==> src/rtl/reorder_buffer_if.sv <==
// reorder_buffer_if
// Bundles the dispatch, CDB, operand-query, squash and retire signals of the
// reorder buffer.
//   master : dispatch/CDB/query/squash producer; reads dispatch_ready,
//            dispatch_tag, query results, retire stream, count and empty
//   slave  : the reorder buffer itself
// clock and reset are not part of the bundle.
interface reorder_buffer_if #(
    parameter int ROB_LEN = 8,
    parameter int TAG_W   = $clog2(ROB_LEN + 1)
);
    // Dispatch
    logic             dispatch_valid;
    logic [4:0]       dispatch_dest_reg;
    logic             dispatch_ready;
    logic [TAG_W-1:0] dispatch_tag;
    // Common data bus
    logic             cdb_valid;
    logic [TAG_W-1:0] cdb_tag;
    logic [31:0]      cdb_value;
    // Operand lookups from the reservation station
    logic [TAG_W-1:0] rs1_query_tag;
    logic [TAG_W-1:0] rs2_query_tag;
    logic             rs1_query_ready;
    logic             rs2_query_ready;
    logic [31:0]      rs1_query_value;
    logic [31:0]      rs2_query_value;
    // Flush and retirement
    logic             squash;
    logic             retire_valid;
    logic [TAG_W-1:0] retire_tag;
    logic [4:0]       retire_dest_reg;
    logic [31:0]      retire_value;
    // Occupancy
    logic [TAG_W-1:0] count;
    logic             empty;

    modport master (
        output dispatch_valid, dispatch_dest_reg, cdb_valid, cdb_tag, cdb_value,
               rs1_query_tag, rs2_query_tag, squash,
        input  dispatch_ready, dispatch_tag, rs1_query_ready, rs2_query_ready,
               rs1_query_value, rs2_query_value, retire_valid, retire_tag,
               retire_dest_reg, retire_value, count, empty
    );

    modport slave (
        input  dispatch_valid, dispatch_dest_reg, cdb_valid, cdb_tag, cdb_value,
               rs1_query_tag, rs2_query_tag, squash,
        output dispatch_ready, dispatch_tag, rs1_query_ready, rs2_query_ready,
               rs1_query_value, rs2_query_value, retire_valid, retire_tag,
               retire_dest_reg, retire_value, count, empty
    );
endinterface

==> src/rtl/reorder_buffer.sv <==
// reorder_buffer
// Circular reorder buffer: allocates one tag per dispatched instruction,
// captures results from the CDB, answers operand lookups and retires in
// program order. Tag 0 means "value is in the register file"; an entry at
// index i carries tag i+1.
// Ports:
//   clock : rising-edge system clock
//   reset : asynchronous active-high, clears all state
//   rob   : reorder_buffer_if.slave bundle (dispatch, CDB, queries, squash,
//           retire stream, count/empty)
module reorder_buffer #(
    parameter int ROB_LEN = 8,
    parameter int TAG_W   = $clog2(ROB_LEN + 1)
) (
    input  logic             clock,
    input  logic             reset,
    reorder_buffer_if.slave  rob
);
    localparam int IDX_W = $clog2(ROB_LEN);

    logic [ROB_LEN-1:0] valid_r;
    logic [ROB_LEN-1:0] complete_r;
    logic [4:0]         dest_reg_r [ROB_LEN];
    logic [31:0]        value_r    [ROB_LEN];
    logic [IDX_W-1:0]   head_r;
    logic [IDX_W-1:0]   tail_r;
    logic [TAG_W-1:0]   count_r;

    logic               dispatch_fire_s;
    logic               retire_fire_s;
    logic               cdb_hit_s;
    logic [IDX_W-1:0]   cdb_idx_s;
    logic               rs1_ready_s;
    logic               rs2_ready_s;
    logic [31:0]        rs1_value_s;
    logic [31:0]        rs2_value_s;

    // Tag -> entry index; tags above ROB_LEN alias but are rejected by tag_live.
    function automatic logic [IDX_W-1:0] tag_idx(input logic [TAG_W-1:0] tag);
        return IDX_W'(tag - TAG_W'(1));
    endfunction

    // A tag names a live entry only if it is in 1..ROB_LEN and that entry is valid.
    function automatic logic tag_live(input logic [TAG_W-1:0] tag);
        logic live;
        if ((tag != TAG_W'(0)) && (tag <= TAG_W'(ROB_LEN))) begin
            live = valid_r[tag_idx(tag)];
        end else begin
            live = 1'b0;
        end
        return live;
    endfunction

    // Handshake qualification; squash suppresses every state-changing event.
    always_comb begin
        dispatch_fire_s = rob.dispatch_valid && (count_r < TAG_W'(ROB_LEN)) && !rob.squash;
        retire_fire_s   = valid_r[head_r] && complete_r[head_r] && !rob.squash;
        cdb_idx_s       = tag_idx(rob.cdb_tag);
        cdb_hit_s       = rob.cdb_valid && tag_live(rob.cdb_tag);
    end

    // rs1 lookup: invalid/zero tag gives 0, same-cycle CDB forward wins over stored state.
    always_comb begin
        rs1_ready_s = 1'b0;
        rs1_value_s = 32'd0;
        if (tag_live(rob.rs1_query_tag)) begin
            if (rob.cdb_valid && (rob.cdb_tag == rob.rs1_query_tag)) begin
                rs1_ready_s = 1'b1;
                rs1_value_s = rob.cdb_value;
            end else begin
                rs1_ready_s = complete_r[tag_idx(rob.rs1_query_tag)];
                rs1_value_s = value_r[tag_idx(rob.rs1_query_tag)];
            end
        end else begin
            rs1_ready_s = 1'b0;
            rs1_value_s = 32'd0;
        end
    end

    // rs2 lookup: same rules as rs1.
    always_comb begin
        rs2_ready_s = 1'b0;
        rs2_value_s = 32'd0;
        if (tag_live(rob.rs2_query_tag)) begin
            if (rob.cdb_valid && (rob.cdb_tag == rob.rs2_query_tag)) begin
                rs2_ready_s = 1'b1;
                rs2_value_s = rob.cdb_value;
            end else begin
                rs2_ready_s = complete_r[tag_idx(rob.rs2_query_tag)];
                rs2_value_s = value_r[tag_idx(rob.rs2_query_tag)];
            end
        end else begin
            rs2_ready_s = 1'b0;
            rs2_value_s = 32'd0;
        end
    end

    // Entry array, pointers and occupancy counter.
    always_ff @(posedge clock or posedge reset) begin
        if (reset) begin
            valid_r    <= '0;
            complete_r <= '0;
            head_r     <= '0;
            tail_r     <= '0;
            count_r    <= '0;
            for (int i = 0; i < ROB_LEN; i++) begin
                dest_reg_r[i] <= 5'd0;
                value_r[i]    <= 32'd0;
            end
        end else if (rob.squash) begin
            valid_r    <= '0;
            complete_r <= '0;
            head_r     <= '0;
            tail_r     <= '0;
            count_r    <= '0;
        end else begin
            // Dispatch slot is never the CDB target (invalid) nor the head being
            // retired (that would need count == ROB_LEN, which blocks dispatch).
            if (dispatch_fire_s) begin
                valid_r[tail_r]    <= 1'b1;
                complete_r[tail_r] <= 1'b0;
                dest_reg_r[tail_r] <= rob.dispatch_dest_reg;
                value_r[tail_r]    <= 32'd0;
                tail_r             <= tail_r + IDX_W'(1);
            end
            if (cdb_hit_s) begin
                complete_r[cdb_idx_s] <= 1'b1;
                value_r[cdb_idx_s]    <= rob.cdb_value;
            end
            if (retire_fire_s) begin
                valid_r[head_r] <= 1'b0;
                head_r          <= head_r + IDX_W'(1);
            end
            count_r <= count_r + TAG_W'(dispatch_fire_s) - TAG_W'(retire_fire_s);
        end
    end

    assign rob.dispatch_ready  = (count_r < TAG_W'(ROB_LEN));
    assign rob.dispatch_tag    = TAG_W'(tail_r) + TAG_W'(1);
    assign rob.rs1_query_ready = rs1_ready_s;
    assign rob.rs1_query_value = rs1_value_s;
    assign rob.rs2_query_ready = rs2_ready_s;
    assign rob.rs2_query_value = rs2_value_s;
    assign rob.retire_valid    = retire_fire_s;
    assign rob.retire_tag      = TAG_W'(head_r) + TAG_W'(1);
    assign rob.retire_dest_reg = dest_reg_r[head_r];
    assign rob.retire_value    = value_r[head_r];
    assign rob.count           = count_r;
    assign rob.empty           = (count_r == TAG_W'(0));
endmodule

==> src/flat_wrapper.sv <==
// flat-port wrapper written by rule: the top's interface ports become plain ports
module reorder_buffer_flat 
#(
    parameter int ROB_LEN = 8,
    parameter int TAG_W   = $clog2(ROB_LEN + 1)
)
  (clock, reset, rob_dispatch_valid, rob_dispatch_dest_reg, rob_cdb_valid, rob_cdb_tag, rob_cdb_value, rob_rs1_query_tag, rob_rs2_query_tag, rob_squash, rob_dispatch_ready, rob_dispatch_tag, rob_rs1_query_ready, rob_rs2_query_ready, rob_rs1_query_value, rob_rs2_query_value, rob_retire_valid, rob_retire_tag, rob_retire_dest_reg, rob_retire_value, rob_count, rob_empty);
  reorder_buffer_if #(.ROB_LEN(ROB_LEN), .TAG_W(TAG_W)) rob_i ();
  input  logic clock;
  input  logic reset;
  input wire logic [$bits(rob_i.dispatch_valid)-1:0] rob_dispatch_valid;
  input wire logic [$bits(rob_i.dispatch_dest_reg)-1:0] rob_dispatch_dest_reg;
  input wire logic [$bits(rob_i.cdb_valid)-1:0] rob_cdb_valid;
  input wire logic [$bits(rob_i.cdb_tag)-1:0] rob_cdb_tag;
  input wire logic [$bits(rob_i.cdb_value)-1:0] rob_cdb_value;
  input wire logic [$bits(rob_i.rs1_query_tag)-1:0] rob_rs1_query_tag;
  input wire logic [$bits(rob_i.rs2_query_tag)-1:0] rob_rs2_query_tag;
  input wire logic [$bits(rob_i.squash)-1:0] rob_squash;
  output wire logic [$bits(rob_i.dispatch_ready)-1:0] rob_dispatch_ready;
  output wire logic [$bits(rob_i.dispatch_tag)-1:0] rob_dispatch_tag;
  output wire logic [$bits(rob_i.rs1_query_ready)-1:0] rob_rs1_query_ready;
  output wire logic [$bits(rob_i.rs2_query_ready)-1:0] rob_rs2_query_ready;
  output wire logic [$bits(rob_i.rs1_query_value)-1:0] rob_rs1_query_value;
  output wire logic [$bits(rob_i.rs2_query_value)-1:0] rob_rs2_query_value;
  output wire logic [$bits(rob_i.retire_valid)-1:0] rob_retire_valid;
  output wire logic [$bits(rob_i.retire_tag)-1:0] rob_retire_tag;
  output wire logic [$bits(rob_i.retire_dest_reg)-1:0] rob_retire_dest_reg;
  output wire logic [$bits(rob_i.retire_value)-1:0] rob_retire_value;
  output wire logic [$bits(rob_i.count)-1:0] rob_count;
  output wire logic [$bits(rob_i.empty)-1:0] rob_empty;
  assign rob_i.dispatch_valid = rob_dispatch_valid;
  assign rob_i.dispatch_dest_reg = rob_dispatch_dest_reg;
  assign rob_i.cdb_valid = rob_cdb_valid;
  assign rob_i.cdb_tag = rob_cdb_tag;
  assign rob_i.cdb_value = rob_cdb_value;
  assign rob_i.rs1_query_tag = rob_rs1_query_tag;
  assign rob_i.rs2_query_tag = rob_rs2_query_tag;
  assign rob_i.squash = rob_squash;
  assign rob_dispatch_ready = rob_i.dispatch_ready;
  assign rob_dispatch_tag = rob_i.dispatch_tag;
  assign rob_rs1_query_ready = rob_i.rs1_query_ready;
  assign rob_rs2_query_ready = rob_i.rs2_query_ready;
  assign rob_rs1_query_value = rob_i.rs1_query_value;
  assign rob_rs2_query_value = rob_i.rs2_query_value;
  assign rob_retire_valid = rob_i.retire_valid;
  assign rob_retire_tag = rob_i.retire_tag;
  assign rob_retire_dest_reg = rob_i.retire_dest_reg;
  assign rob_retire_value = rob_i.retire_value;
  assign rob_count = rob_i.count;
  assign rob_empty = rob_i.empty;
  reorder_buffer #(.ROB_LEN(ROB_LEN), .TAG_W(TAG_W)) u_core (.clock(clock), .reset(reset), .rob(rob_i));
endmodule
==> config.mk <==
export PLATFORM = asap7
export DESIGN_NAME = reorder_buffer_flat
export DESIGN_NICKNAME = d
export VERILOG_FILES = /design/src/rtl/reorder_buffer_if.sv /design/src/rtl/reorder_buffer.sv /design/src/flat_wrapper.sv
export SDC_FILE = /design/constraint.sdc
export NUM_CORES = 1
export LEC_CHECK = 0
export ABC_AREA = 0
export BUFFER_PORTS_ARGS = -buffer_cell BUFx2_ASAP7_75t_R
export CORE_MARGIN = 2
export CORE_UTILIZATION = 55
export CORNER = BC
export DETAILED_ROUTE_END_ITERATION = 12
export HOLD_SLACK_MARGIN = 15.0
export PLACE_DENSITY_LB_ADDON = 0.2
export SLEW_MARGIN = 20
export SYNTH_ARGS = -nofsm -noshare
export SYNTH_HDL_FRONTEND = slang
export SYNTH_SLANG_ARGS = --single-unit
==> constraint.sdc <==
# times in ps, capacitances in fF
create_clock -name clock -period 670 [get_ports clock]
set_input_delay 100.5 -clock clock [delete_from_list [all_inputs] [get_ports clock]]
set_output_delay 100.5 -clock clock [all_outputs]
set_load 1 [all_outputs]
==> asap7_excerpts/config.mk <==
# Excerpt of asap7/config.mk
# A value set with ?= is a default, which the design's own settings replace.
export DONT_USE_CELLS          = *x1p*_ASAP7* *xp*_ASAP7*
export DONT_USE_CELLS          += SDF* ICG*
export IO_PLACER_H             ?= M4
export IO_PLACER_V             ?= M5
export PLACE_DENSITY ?= 0.60
export MIN_ROUTING_LAYER       ?= M2
export MIN_CLK_ROUTING_LAYER   ?= M4
export MAX_ROUTING_LAYER       ?= M7
==> asap7_excerpts/tech.lef <==
# Excerpt of asap7/lef/asap7_tech_1x_201209.lef
LAYER M1
  TYPE ROUTING ;
  DIRECTION VERTICAL ;
  PITCH 0.036 ;
  WIDTH 0.018 ;
END M1
LAYER M2
  TYPE ROUTING ;
  DIRECTION HORIZONTAL ;
  WIDTH 0.018 ;
  PITCH 0.045 0.036 ;
END M2
LAYER M3
  TYPE ROUTING ;
  DIRECTION VERTICAL ;
  PITCH 0.036 ;
  WIDTH 0.018 ;
END M3
LAYER M4
  TYPE ROUTING ;
  DIRECTION HORIZONTAL ;
  PITCH 0.048 ;
  WIDTH 0.024 ;
END M4
LAYER M5
  TYPE ROUTING ;
  DIRECTION VERTICAL ;
  PITCH 0.048 ;
  WIDTH 0.024 ;
END M5
LAYER M6
  TYPE ROUTING ;
  DIRECTION HORIZONTAL ;
  PITCH 0.064 ;
  WIDTH 0.032 ;
END M6
LAYER M7
  TYPE ROUTING ;
  DIRECTION VERTICAL ;
  PITCH 0.064 ;
  WIDTH 0.032 ;
  TYPE ROUTING ;
  DIRECTION VERTICAL ;
END M7
# Excerpt of asap7/lef/asap7sc7p5t_28_R_1x_220121a.lef
SITE asap7sc7p5t
  CLASS CORE ;
  SIZE 0.054 BY 0.270 ;
END asap7sc7p5t
==> asap7_excerpts/setRC.tcl <==
# Excerpt of asap7/setRC.tcl
# kohm/um and fF/um, for estimates until the routed wires are extracted.
set_layer_rc -layer M2 -resistance 4.62311E-02 -capacitance 1.84542E-01
set_layer_rc -layer M3 -resistance 3.63251E-02 -capacitance 1.53955E-01
set_layer_rc -layer M4 -resistance 2.03083E-02 -capacitance 1.89434E-01
set_layer_rc -layer M5 -resistance 1.93005E-02 -capacitance 1.71593E-01
set_layer_rc -layer M6 -resistance 1.18619E-02 -capacitance 1.76146E-01
set_layer_rc -layer M7 -resistance 1.25311E-02 -capacitance 1.47030E-01
set_wire_rc -signal -resistance 3.23151E-02 -capacitance 1.73323E-01
set_wire_rc -clock -resistance 5.13971E-02 -capacitance 1.44549E-01
==> asap7_excerpts/cells.lib <==
/* An excerpt, not the whole library; the values are those that the flow read. Cells: for some kinds
   of gate, the type with the most total area after synthesis of run 1. It also covers part of the
   worst setup path after layout of run 1. Delay tables are given for some arcs of that path, cut to
   the rows and columns near its slews and loads. Of an arc's conditions, only those that set its
   delay on the path are kept. All files have the units and conditions of the first. Other cells,
   attributes and tables are omitted. */
/* asap7/lib/NLDM/asap7sc7p5t_AO_RVT_FF_nldm_211120.lib.gz */
library (asap7sc7p5t_AO_RVT_FF_nldm_211120) {
  delay_model : table_lookup;
  capacitive_load_unit (1,ff);
  leakage_power_unit : "1pW";
  time_unit : "1ps";
  voltage_unit : "1V";
  nom_temperature : 0;
  nom_voltage : 0.77;
  operating_conditions (PVT_0P77V_0C) {
    process : 1;
    temperature : 0;
    voltage : 0.77;
  }
  lu_table_template (delay_template_7x7_x1) {
    variable_1 : input_net_transition;
    variable_2 : total_output_net_capacitance;
  }
  cell (AO22x1_ASAP7_75t_R) {
    area : 0.13122;
    leakage_power () {
      value : 71.8776;
    }
    pin (Y) {
      direction : output;
      function : "(A1 * A2) + (B1 * B2)";
    }
    pin (A1) {
      direction : input;
      capacitance : 0.415121;
      rise_capacitance : 0.415121;
      fall_capacitance : 0.414887;
    }
    pin (A2) {
      direction : input;
      capacitance : 0.451093;
      rise_capacitance : 0.445555;
      fall_capacitance : 0.451093;
    }
    pin (B1) {
      direction : input;
      capacitance : 0.439486;
      rise_capacitance : 0.439486;
      fall_capacitance : 0.434294;
    }
    pin (B2) {
      direction : input;
      capacitance : 0.466129;
      rise_capacitance : 0.466129;
      fall_capacitance : 0.465552;
    }
  }
  cell (AOI21x1_ASAP7_75t_R) {
    area : 0.11664;
    pin (Y) {
      direction : output;
      function : "(!A1 * !B) + (!A2 * !B)";
      timing () {
        related_pin : "A2";
        timing_sense : negative_unate;
        timing_type : combinational;
        cell_rise (delay_template_7x7_x1) {
          index_1 ("20, 40, 80");
          index_2 ("0.36, 0.72");
          values ( \
            "9.39493, 10.5845", \
            "11.7534, 13.1869", \
            "15.2158, 17.0023" \
          );
        }
      }
    }
    pin (A1) {
      direction : input;
      capacitance : 1.23979;
      rise_capacitance : 1.22328;
      fall_capacitance : 1.23979;
    }
    pin (A2) {
      direction : input;
      capacitance : 1.08977;
      rise_capacitance : 1.08884;
      fall_capacitance : 1.08977;
    }
    pin (B) {
      direction : input;
      capacitance : 1.24162;
      rise_capacitance : 1.24162;
      fall_capacitance : 1.23913;
    }
  }
}
/* asap7/lib/NLDM/asap7sc7p5t_INVBUF_RVT_FF_nldm_220122.lib.gz */
library (asap7sc7p5t_INVBUF_RVT_FF_nldm_211120) {
  lu_table_template (delay_template_7x7_x1) {
    variable_1 : input_net_transition;
    variable_2 : total_output_net_capacitance;
  }
  cell (BUFx2_ASAP7_75t_R) {
    area : 0.0729;
    leakage_power () {
      value : 86.9786;
    }
    pin (Y) {
      direction : output;
      function : "A";
      timing () {
        related_pin : "A";
        timing_sense : positive_unate;
        timing_type : combinational;
        cell_rise (delay_template_7x7_x1) {
          index_1 ("5, 10, 20");
          index_2 ("1.44, 2.88, 5.76, 11.52, 23.04, 46.08");
          values ( \
            "12.833, 15.1458, 19.2469, 27.0069, 42.2618, 72.6543", \
            "14.375, 16.6819, 20.7855, 28.5441, 43.7948, 74.1835", \
            "17.1077, 19.4002, 23.4934, 31.2509, 46.5124, 76.8973" \
          );
        }
      }
    }
    pin (A) {
      direction : input;
      capacitance : 0.577042;
      rise_capacitance : 0.577042;
      fall_capacitance : 0.576706;
    }
  }
}
/* asap7/lib/NLDM/asap7sc7p5t_OA_RVT_FF_nldm_211120.lib.gz */
library (asap7sc7p5t_OA_RVT_FF_nldm_211120) {
  cell (OA21x2_ASAP7_75t_R) {
    area : 0.10206;
    leakage_power () {
      value : 118.393;
    }
    pin (Y) {
      direction : output;
      function : "(A1 * B) + (A2 * B)";
    }
    pin (A1) {
      direction : input;
      capacitance : 0.618357;
      rise_capacitance : 0.61012;
      fall_capacitance : 0.618357;
    }
    pin (A2) {
      direction : input;
      capacitance : 0.64849;
      rise_capacitance : 0.64849;
      fall_capacitance : 0.648421;
    }
    pin (B) {
      direction : input;
      capacitance : 0.636321;
      rise_capacitance : 0.636321;
      fall_capacitance : 0.629252;
    }
  }
}
/* asap7/lib/NLDM/asap7sc7p5t_SIMPLE_RVT_FF_nldm_211120.lib.gz */
library (asap7sc7p5t_SIMPLE_RVT_FF_nldm_250407) {
  lu_table_template (delay_template_7x7) {
    variable_1 : input_net_transition;
    variable_2 : total_output_net_capacitance;
  }
  cell (AND5x2_ASAP7_75t_R) {
    area : 0.2916;
    pin (Y) {
      direction : output;
      function : "(A * B * C * D * E)";
      timing () {
        related_pin : "C";
        timing_sense : positive_unate;
        timing_type : combinational;
        cell_fall (delay_template_7x7) {
          index_1 ("5, 10");
          index_2 ("5.76, 11.52, 23.04");
          values ( \
            "24.0961, 31.1491, 44.6955", \
            "25.7791, 32.8372, 46.3885" \
          );
        }
      }
    }
    pin (A) {
      direction : input;
      capacitance : 1.08663;
      rise_capacitance : 1.08328;
      fall_capacitance : 1.08663;
    }
    pin (B) {
      direction : input;
      capacitance : 1.0386;
      rise_capacitance : 1.0386;
      fall_capacitance : 1.00759;
    }
    pin (C) {
      direction : input;
      capacitance : 1.07039;
      rise_capacitance : 1.07039;
      fall_capacitance : 1.03911;
    }
    pin (D) {
      direction : input;
      capacitance : 1.03709;
      rise_capacitance : 1.03709;
      fall_capacitance : 1.00225;
    }
    pin (E) {
      direction : input;
      capacitance : 1.02537;
      rise_capacitance : 1.02537;
      fall_capacitance : 0.990492;
    }
  }
  cell (NAND2x1_ASAP7_75t_R) {
    area : 0.08748;
    cell_leakage_power : 73.0228;
    leakage_power () {
      value : 73.0228;
    }
    pin (Y) {
      direction : output;
      function : "(!A) + (!B)";
    }
    pin (A) {
      direction : input;
      capacitance : 1.07898;
      rise_capacitance : 1.07898;
      fall_capacitance : 1.04531;
    }
    pin (B) {
      direction : input;
      capacitance : 1.08055;
      rise_capacitance : 1.07894;
      fall_capacitance : 1.08055;
    }
  }
  cell (XNOR2x2_ASAP7_75t_R) {
    area : 0.16038;
    pin (Y) {
      direction : output;
      function : "(A * B) + (!A * !B)";
      timing () {
        related_pin : "B";
        timing_sense : negative_unate;
        timing_type : combinational;
        when : "!A";
        cell_fall (delay_template_7x7) {
          index_1 ("80, 160, 320");
          index_2 ("1.44, 2.88");
          values ( \
            "34.0129, 36.5606", \
            "38.8308, 41.4018", \
            "44.7823, 47.3656" \
          );
        }
      }
    }
    pin (A) {
      direction : input;
      capacitance : 1.08224;
      rise_capacitance : 1.07583;
      fall_capacitance : 1.08224;
    }
    pin (B) {
      direction : input;
      capacitance : 1.01434;
      rise_capacitance : 1.01434;
      fall_capacitance : 0.918217;
    }
  }
}
/* asap7/lib/NLDM/asap7sc7p5t_SEQ_RVT_FF_nldm_220123.lib */
library (asap7sc7p5t_SEQ_RVT_FF_nldm_220123) {
  cell (DFFASRHQNx1_ASAP7_75t_R) {
    area : 0.37908;
    leakage_power () {
      value : 190.671;
    }
    pin (QN) {
      direction : output;
      function : "IQN";
    }
    pin (CLK) {
      direction : input;
      capacitance : 0.503152;
      rise_capacitance : 0.503152;
      fall_capacitance : 0.502958;
    }
    pin (D) {
      direction : input;
      capacitance : 0.623429;
      rise_capacitance : 0.623429;
      fall_capacitance : 0.620511;
    }
    pin (RESETN) {
      direction : input;
      capacitance : 0.802909;
      rise_capacitance : 0.802909;
      fall_capacitance : 0.800303;
    }
    pin (SETN) {
      direction : input;
      capacitance : 1.16446;
      rise_capacitance : 1.16211;
      fall_capacitance : 1.16446;
    }
    ff (IQN,IQNN) {
      clear : "!SETN";
      clocked_on : "CLK";
      next_state : "!D";
      preset : "!RESETN";
    }
  }
}
=== Use of the excerpt's cells after synthesis of run 1 ===
{| class="wikitable"
|+ Cells by type
! cell type !! number !! area of all instances (um^2)
|-
| DFFASRHQNx1 || 322 || 122.064
|-
| AO22x1 || 309 || 40.547
|-
| OA21x2 || 289 || 29.495
|-
| NAND2x1 || 224 || 19.596
|-
| BUFx2 || 258 || 18.808
|-
| AOI21x1 || 69 || 8.048
|-
| XNOR2x2 || 14 || 2.245
|-
| other types (31) || 1083 || 91.548
|-
| all cells || 2568 || 332.351
|}

=== Worst setup path after layout of run 1, arc by arc ===
Extracted parasitics: loads include the wires, and delays are computed at the effective capacitance, not at the whole load.

* Path type: input to output
* Input arrival: 100.5 ps

{| class="wikitable"
|+ Arcs
! cell type !! timing arc !! edge in and out !! wire delay to the input (ps) !! input transition (ps) !! fanout !! output load (fF) !! arc delay (ps) !! output arrival (ps)
|-
| BUFx2 || A->Y || rise->rise || 0.0 || 0.2 || 37 || 38.95 || 50.3 || 150.9
|-
| BUFx3 || A->Y || rise->rise || 7.3 || 134.3 || 35 || 34.91 || 49.1 || 207.3
|-
| XNOR2x2 || B->Y || rise->fall || 11.9 || 89.8 || 1 || 1.11 || 34.0 || 253.2
|-
| AND5x2 || C->Y || fall->fall || 0.1 || 9.1 || 1 || 1.51 || 20.2 || 273.5
|-
| BUFx6f || A->Y || fall->fall || 0.1 || 8.5 || 65 || 74.48 || 21.8 || 295.4
|-
| OR3x1 || A->Y || fall->fall || 55.2 || 176.5 || 1 || 2.58 || 51.2 || 401.8
|-
| AOI21x1 || A2->Y || fall->rise || 0.6 || 20.9 || 1 || 0.67 || 10.5 || 413.0
|-
| BUFx2 || A->Y || rise->rise || 0.1 || 18.3 || 1 || 1.24 || 16.3 || 429.3
|}

* Data arrival time: 429.5 ps
* Required time: 569.5 ps
* Slack: 140.0 ps

==> results.py, run 1 <==
metrics = {
    "layout": {
        "n_antenna_cell": 0,
        "layout-drive-gt1-share_pct": 25.44,
        "areaGrowthSynthToFinish_pct": 7.173,
        "mostFrequentLayoutCells": "322 x DFFASRHQNx1, 322 x TIEHIx1, 309 x INVx1, 309 x AO22x1, 289 x OA21x2",
        "stdcell_count": 3038,
        "nNetsFinal": 2901,
        "post-route-util_pct": 59.79,
        "fin_area_um2": 356.2,
    },
    "power": {
        "ir_worst_vdd_mv": 2.148,
        "powerDensity_nw_per_um2": 5043,
        "power.total_mw": 1.796,
        "leakagePower_nw": 175.0,
    },
    "hold_path": {
        "hold_path_class": "input port to asynchronous set/reset pin",
    },
    "die": {
        "die_w_um": 28.58,
        "start_util_pct": 55.79,
        "die_area_um2": 816.9,
        "core_region_area_um2": 595.7,
        "num_io_pins": 172,
        "rows": 90,
        "die_y_um": 28.58,
    },
    "timing": {
        "maxSlewHeadroom_pct": 11.26,
        "finalHoldViolations": 0,
        "period_share_pct": 79.10,
        "grt_setup_unrepaired": "false",
        "setup_viol": 0,
        "fin_skew_ps": 7.470,
        "setup_ws_ps": 140.0,
        "max_freq_mhz": 1887,
        "tns_ps": 0,
        "finalCriticalPeriod_ps": 530.0,
        "slew_violations": 0,
        "worstMarginPinSlew_ps": 284.0,
        "whs_ps": 37.65,
    },
    "clocking": {
        "clk_latency_ps": 70,
        "post-cts-setup-buffers": 0,
        "clk_path_buf_depth": 3,
        "clkTransAtPathRegs_ps": 13,
        "cts_tree": "done",
        "hold_buffers": 0,
        "clockRootBuffer": "BUFx8",
        "cts_resized": 0,
        "h-tree-depth": 1,
        "numClockSinks": 322,
        "numCtsBuffers": 19,
    },
    "grt": {
        "grt_pass1_wl_um": 14440,
        "grt_max_degree": 139,
        "grt.total_usage_pct": 13.90,
        "grt-ovfl-total": 0,
        "grt_pass1_vias": 24220,
    },
    "logic_synthesis": {
        "synth.ff_latch_count": 322,
        "async_reset_ff_share_pct": 100.0,
        "synth_warnings": 1,
        "syn_area_um2": 332.4,
        "postSynthCellCount": 2568,
        "synth-seq-area-share_pct": 36.73,
        "yosys_most_used_dff": "DFFASRHQNx1",
        "avgSynthCellArea_um2": 0.1294,
        "yosysUniqueCellTypes": 38,
    },
    "worst_setup_path": {
        "end_kind": "primary output",
        "cpMostUsedCell": "BUFx2",
        "rr_worst_depth": 10,
        "crit_fanout": 65,
        "cp.arrival_ps": 429,
        "crit_slowest_cell": "OR3x1",
        "start_kind": "input port",
        "rrSetupSlack_ps": 258,
        "path_depth": 8,
        "critPathMaxStageDelay_ps": 51,
        "cp_num_buf_inv": 4,
        "worstPathCellList": "BUFx2 -> BUFx3 -> XNOR2x2 -> AND5x2 -> BUFx6f -> OR3x1 -> AOI21x1 -> BUFx2",
        "cpLargestDelayFamily": "buffers and inverters",
        "cp.required_ps": 570,
        "critPathKind": "input port to primary output",
    },
    "detailed_routing": {
        "detail_route.vias_per_cell": 9.278,
        "wire_per_inst_um": 3.301,
        "antenna_left": 0,
        "drt_iter0_markers": 967,
        "drt-total-wl_um": 10030,
        "detailroute.wirelength.m3_um": 5007,
        "drc": 0,
        "first_pass_iters": 5,
        "m2Wirelength_um": 3044,
        "dr_wl_m4_um": 1717,
        "vias": 28190,
    },
    "place": {
        "placed_area_um2": 347.6,
        "place.gp.congestion": 0.5893,
        "dpl.cell_count": 3002,
        "post-place-ws_ps": 154.7,
        "io_buffers": 171,
        "place_hpwl_um": 5946,
    },
    "status": {
        "status": "finished clean",
    },
    "run": {
        "cap_viol_max_count": 0,
    },
}
[metal layers]
metal,track usage (%),share of wire (%),vias to the layer above
M1,-,-,9458
M2,31.80,30,15460
M3,29.47,50,2979
M4,4.136,17,284
M5,2.086,2.4,8
M6,0,0.090,2
M7,0,0.030,-
[final cells by class]
cell class | count | area (um^2)
Inverter | 311 | 13.72
Tie cell | 322 | 14.08
Sequential cell | 322 | 122.1
Fill cell | 3195 | 239.5
Clock buffer | 29 | 7.057
Tap cell | 180 | 5.249
Multi-Input combinational cell | 1664 | 176.9
Timing Repair Buffer | 206 | 16.59
Clock inverter | 4 | 0.5686
[final timing paths]
check,start,end
min,reset,u_core.dest_reg_r[15]
max reg2reg,u_core.head_r[1],u_core.rob.count[2]
max in group asynchronous,reset,u_core.value_r[137]
min reg2reg,u_core.dest_reg_r[8],u_core.dest_reg_r[8]
max,rob_rs2_query_tag[1],rob_rs2_query_value[17]
min in group clock,u_core.dest_reg_r[8],u_core.dest_reg_r[8]
[power by group]
| group | internal, mW | switching, mW | leakage, nW |
|---|---|---|---|
| combinational | 0.271 | 0.256 | 134 |
| sequential | 0.617 | 0.0900 | 33.9 |
| clock | 0.294 | 0.268 | 7.10 |
[cell families after synthesis]
logic type	Yosys count	synth area share (%)
AOI/OAI and AO/OA	1173	39.67
buffers and inverters	581	10.15
and+or+nand+nor	473	12.56
DFF	322	36.73
xor gates and xnor gates	17	0.8204
adders and majority gates	1	0.06142
other	1	0.01316
[flip-flops by register name (all words and copies together) (netlist names)]
register / cells
u_core.complete_r: 8
u_core.dest_reg_r: 40
u_core.head_r: 3
u_core.rob.count: 4
u_core.tail_r: 3
u_core.valid_r: 8
u_core.value_r: 256
[synth_stat cells (2+ instances only)]
cell	n	area, um^2
AND3x1	13	1.137
AND5x1	3	0.3499
AND2x2	22	1.925
NOR2x1	53	4.636
NAND2x1	224	19.60
AND4x1	6	0.6124
OR4x1	6	0.6124
OA22x2	3	0.4374
INVx1	310	13.56
OR2x2	24	2.100
OA21x2	289	29.50
BUFx2	258	18.81
AO32x1	142	16.56
AOI22x1	3	0.4374
AO221x1	7	1.021
AO21x1	213	18.63
AO22x1	309	40.55
AOI21x1	69	8.048
OAI21x1	6	0.6998
AO33x2	2	0.2916
OR3x1	120	10.50
AOI221x1	2	0.4082
BUFx3	8	0.6998
XNOR2x2	14	2.245
XOR2x2	3	0.4811
OA211x2	123	14.35
DFFASRHQNx1	322	122.1
BUFx6f	4	0.5832
Power figures use the tool's default switching activity.
==> inputs of run 2 (changes only) <==
- clock period: 670 -> 475 ps (I/O delays scaled with it)
==> run 2 against run 1 <==
  * Sequential share of layout area shrank 0.13 points
  * Hold slack lost 17 ps
  * Die area unchanged
  * Setup slack worse by 130 ps
  * Cell area increased by 0.39%
==> results.py, run 2 (synthesis gave the netlist of run 1 again) <==
metrics = {
    "clocking": {
        "post-cts-setup-buffers": 0,
        "numClockSinks": 322,
        "numCtsBuffers": 19,
        "clk_latency_ps": 71,
        "clk_path_buf_depth": 3,
        "clockRootBuffer": "BUFx8",
        "clkTransAtPathRegs_ps": 16,
        "h-tree-depth": 1,
        "hold_buffers": 1,
        "cts_tree": "done",
        "cts_resized": 0,
    },
    "worst_setup_path": {
        "critPathMaxStageDelay_ps": 64,
        "cp.arrival_ps": 396,
        "end_kind": "primary output",
        "rr_startpoint": "u_core.head_r[1]",
        "r2r_end": "u_core.rob.count[2]",
        "rrSetupSlack_ps": 124,
        "worstPathCellList": "BUFx3 -> BUFx6f -> OA211x2 -> OR3x1 -> OA21x2 -> BUFx2",
        "start_kind": "flip-flop",
        "crit_slowest_cell": "OA211x2",
        "crit_fanout": 99,
        "critPathKind": "flip-flop to primary output",
        "cp.required_ps": 404,
        "cp_num_buf_inv": 3,
        "rr_worst_depth": 10,
        "cpLargestDelayFamily": "buffers and inverters",
    },
    "place": {
        "io_buffers": 171,
        "place_hpwl_um": 6083,
        "place.gp.congestion": 0.6018,
        "post-place-ws_ps": 76.83,
        "dpl.cell_count": 3024,
        "placed_area_um2": 350.1,
    },
    "timing": {
        "grt_setup_unrepaired": "false",
        "finalHoldViolations": 0,
        "finalCriticalPeriod_ps": 467.7,
        "setup_ws_ps": 7.283,
        "setup_viol": 0,
        "worstMarginPinSlew_ps": 288.3,
        "tns_ps": 0,
        "max_freq_mhz": 2138,
        "fin_skew_ps": 7.525,
        "slew_violations": 0,
        "period_share_pct": 98.47,
        "maxSlewHeadroom_pct": 9.909,
    },
    "detailed_routing": {
        "drt-total-wl_um": 9919,
        "antenna_left": 0,
        "vias": 28020,
        "first_pass_iters": 6,
        "drt_iter0_markers": 990,
        "wire_per_inst_um": 3.245,
        "detail_route.vias_per_cell": 9.167,
        "drc": 0,
    },
    "die": {
        "die_area_um2": 816.9,
        "die_y_um": 28.58,
        "num_io_pins": 172,
        "core_region_area_um2": 595.7,
        "rows": 90,
        "start_util_pct": 55.79,
        "die_w_um": 28.58,
    },
    "layout": {
        "mostFrequentLayoutCells": "322 x DFFASRHQNx1, 322 x TIEHIx1, 309 x INVx1, 309 x AO22x1, 289 x OA21x2",
        "largest_reg_flops": 256,
        "areaGrowthSynthToFinish_pct": 7.594,
        "layout-drive-gt1-share_pct": 25.93,
        "nNetsFinal": 2921,
        "stdcell_count": 3057,
        "post-route-util_pct": 60.02,
        "n_antenna_cell": 0,
        "fin_area_um2": 357.6,
        "regMostFlops": "u_core.value_r",
        "top_regs": "u_core.value_r: 256 flops, u_core.dest_reg_r: 40 flops",
        "fill_cells": 3243,
    },
    "grt": {
        "grt_max_degree": 100,
        "grt-ovfl-total": 0,
        "grt.total_usage_pct": 13.82,
        "grt_pass1_wl_um": 14410,
        "grt_pass1_vias": 24170,
    },
    "power": {
        "ir_worst_vdd_mv": 3.322,
        "leakagePower_nw": 176.6,
        "powerDensity_nw_per_um2": 7087,
    },
    "run": {
        "cap_viol_max_count": 0,
    },
    "status": {
        "status": "finished clean",
    },
    "hold_path": {
        "hold_path_class": "input port to asynchronous set/reset pin",
    },
}
run 2: cell types whose count changed in the layout (fill, tap and decap cells not counted):
cell          change
BUFx6f           +10
BUFx3            +12
BUFx8             -1
BUFx16f           -3
BUFx2             +2
CKINVDCx6p67      -1
INVx8             +1
BUFx12            +1
INVx3             -2
run 2: worst register-to-register path, delay by kind of cell (launching register included):
kind,cells,stage delay [ps]
fa+ha+maj,1,19
compound gates,2,58
buf+inv,2,56
simple gates,3,64
flops,1,84
xor+xnor,2,58
run 2: per-stage QoR:
step	hold slack [ps]	power [mW]
floorplan	45.75	1.637
global placement	46.85	1.731
detailed placement	46.74	1.743
CTS	18.70	2.522
global route	19.37	2.598
finish	20.26	2.534
run 2: power breakdown:
part / internal, mW / switching, mW / total [mW]
Clock: 0.420 / 0.374 / 0.794
Combinational: 0.381 / 0.360 / 0.742
Sequential: 0.871 / 0.128 / 0.998
run 2: final cells by class:
cell class / instances / area (um^2) / area share, %
Clock buffer: 30 / 7.188 / 2.010
Clock inverter: 2 / 0.2187 / 0.06116
Inverter: 311 / 13.72 / 3.837
Multi-Input combinational cell: 1664 / 176.9 / 49.46
Sequential cell: 322 / 122.1 / 34.14
Tap cell: 180 / 5.249 / 1.468
Tie cell: 322 / 14.08 / 3.939
Timing Repair Buffer: 226 / 18.21 / 5.093
run 2: layer usage:
metal  vias to the layer above  global-route usage [%]  wire length (um)
M1                        9497                       -                 -
M2                       15160                   32.11              2992
M3                        3058                   28.41              4795
M4                         305                   4.523              1836
M5                           6                   2.336               289
M6                           0                       0                 5
M7                           -                       0                 0
run 2: worst max path at each step:
stage | from | end | slack, ps | cells after the start
final | u_core.head_r[0] | rob_retire_value[18] | 7 | 6
after global routing | u_core.head_r[0] | rob_retire_value[18] | 28 | 6
after floorplan | reset | u_core.complete_r[0] | 100 | 1
after detailed placement | rob_rs2_query_tag[2] | rob_rs2_query_value[18] | 77 | 9
after CTS | u_core.head_r[1] | rob_retire_valid | 59 | 7
after global placement | rob_rs2_query_tag[2] | rob_rs2_query_value[24] | 77 | 9
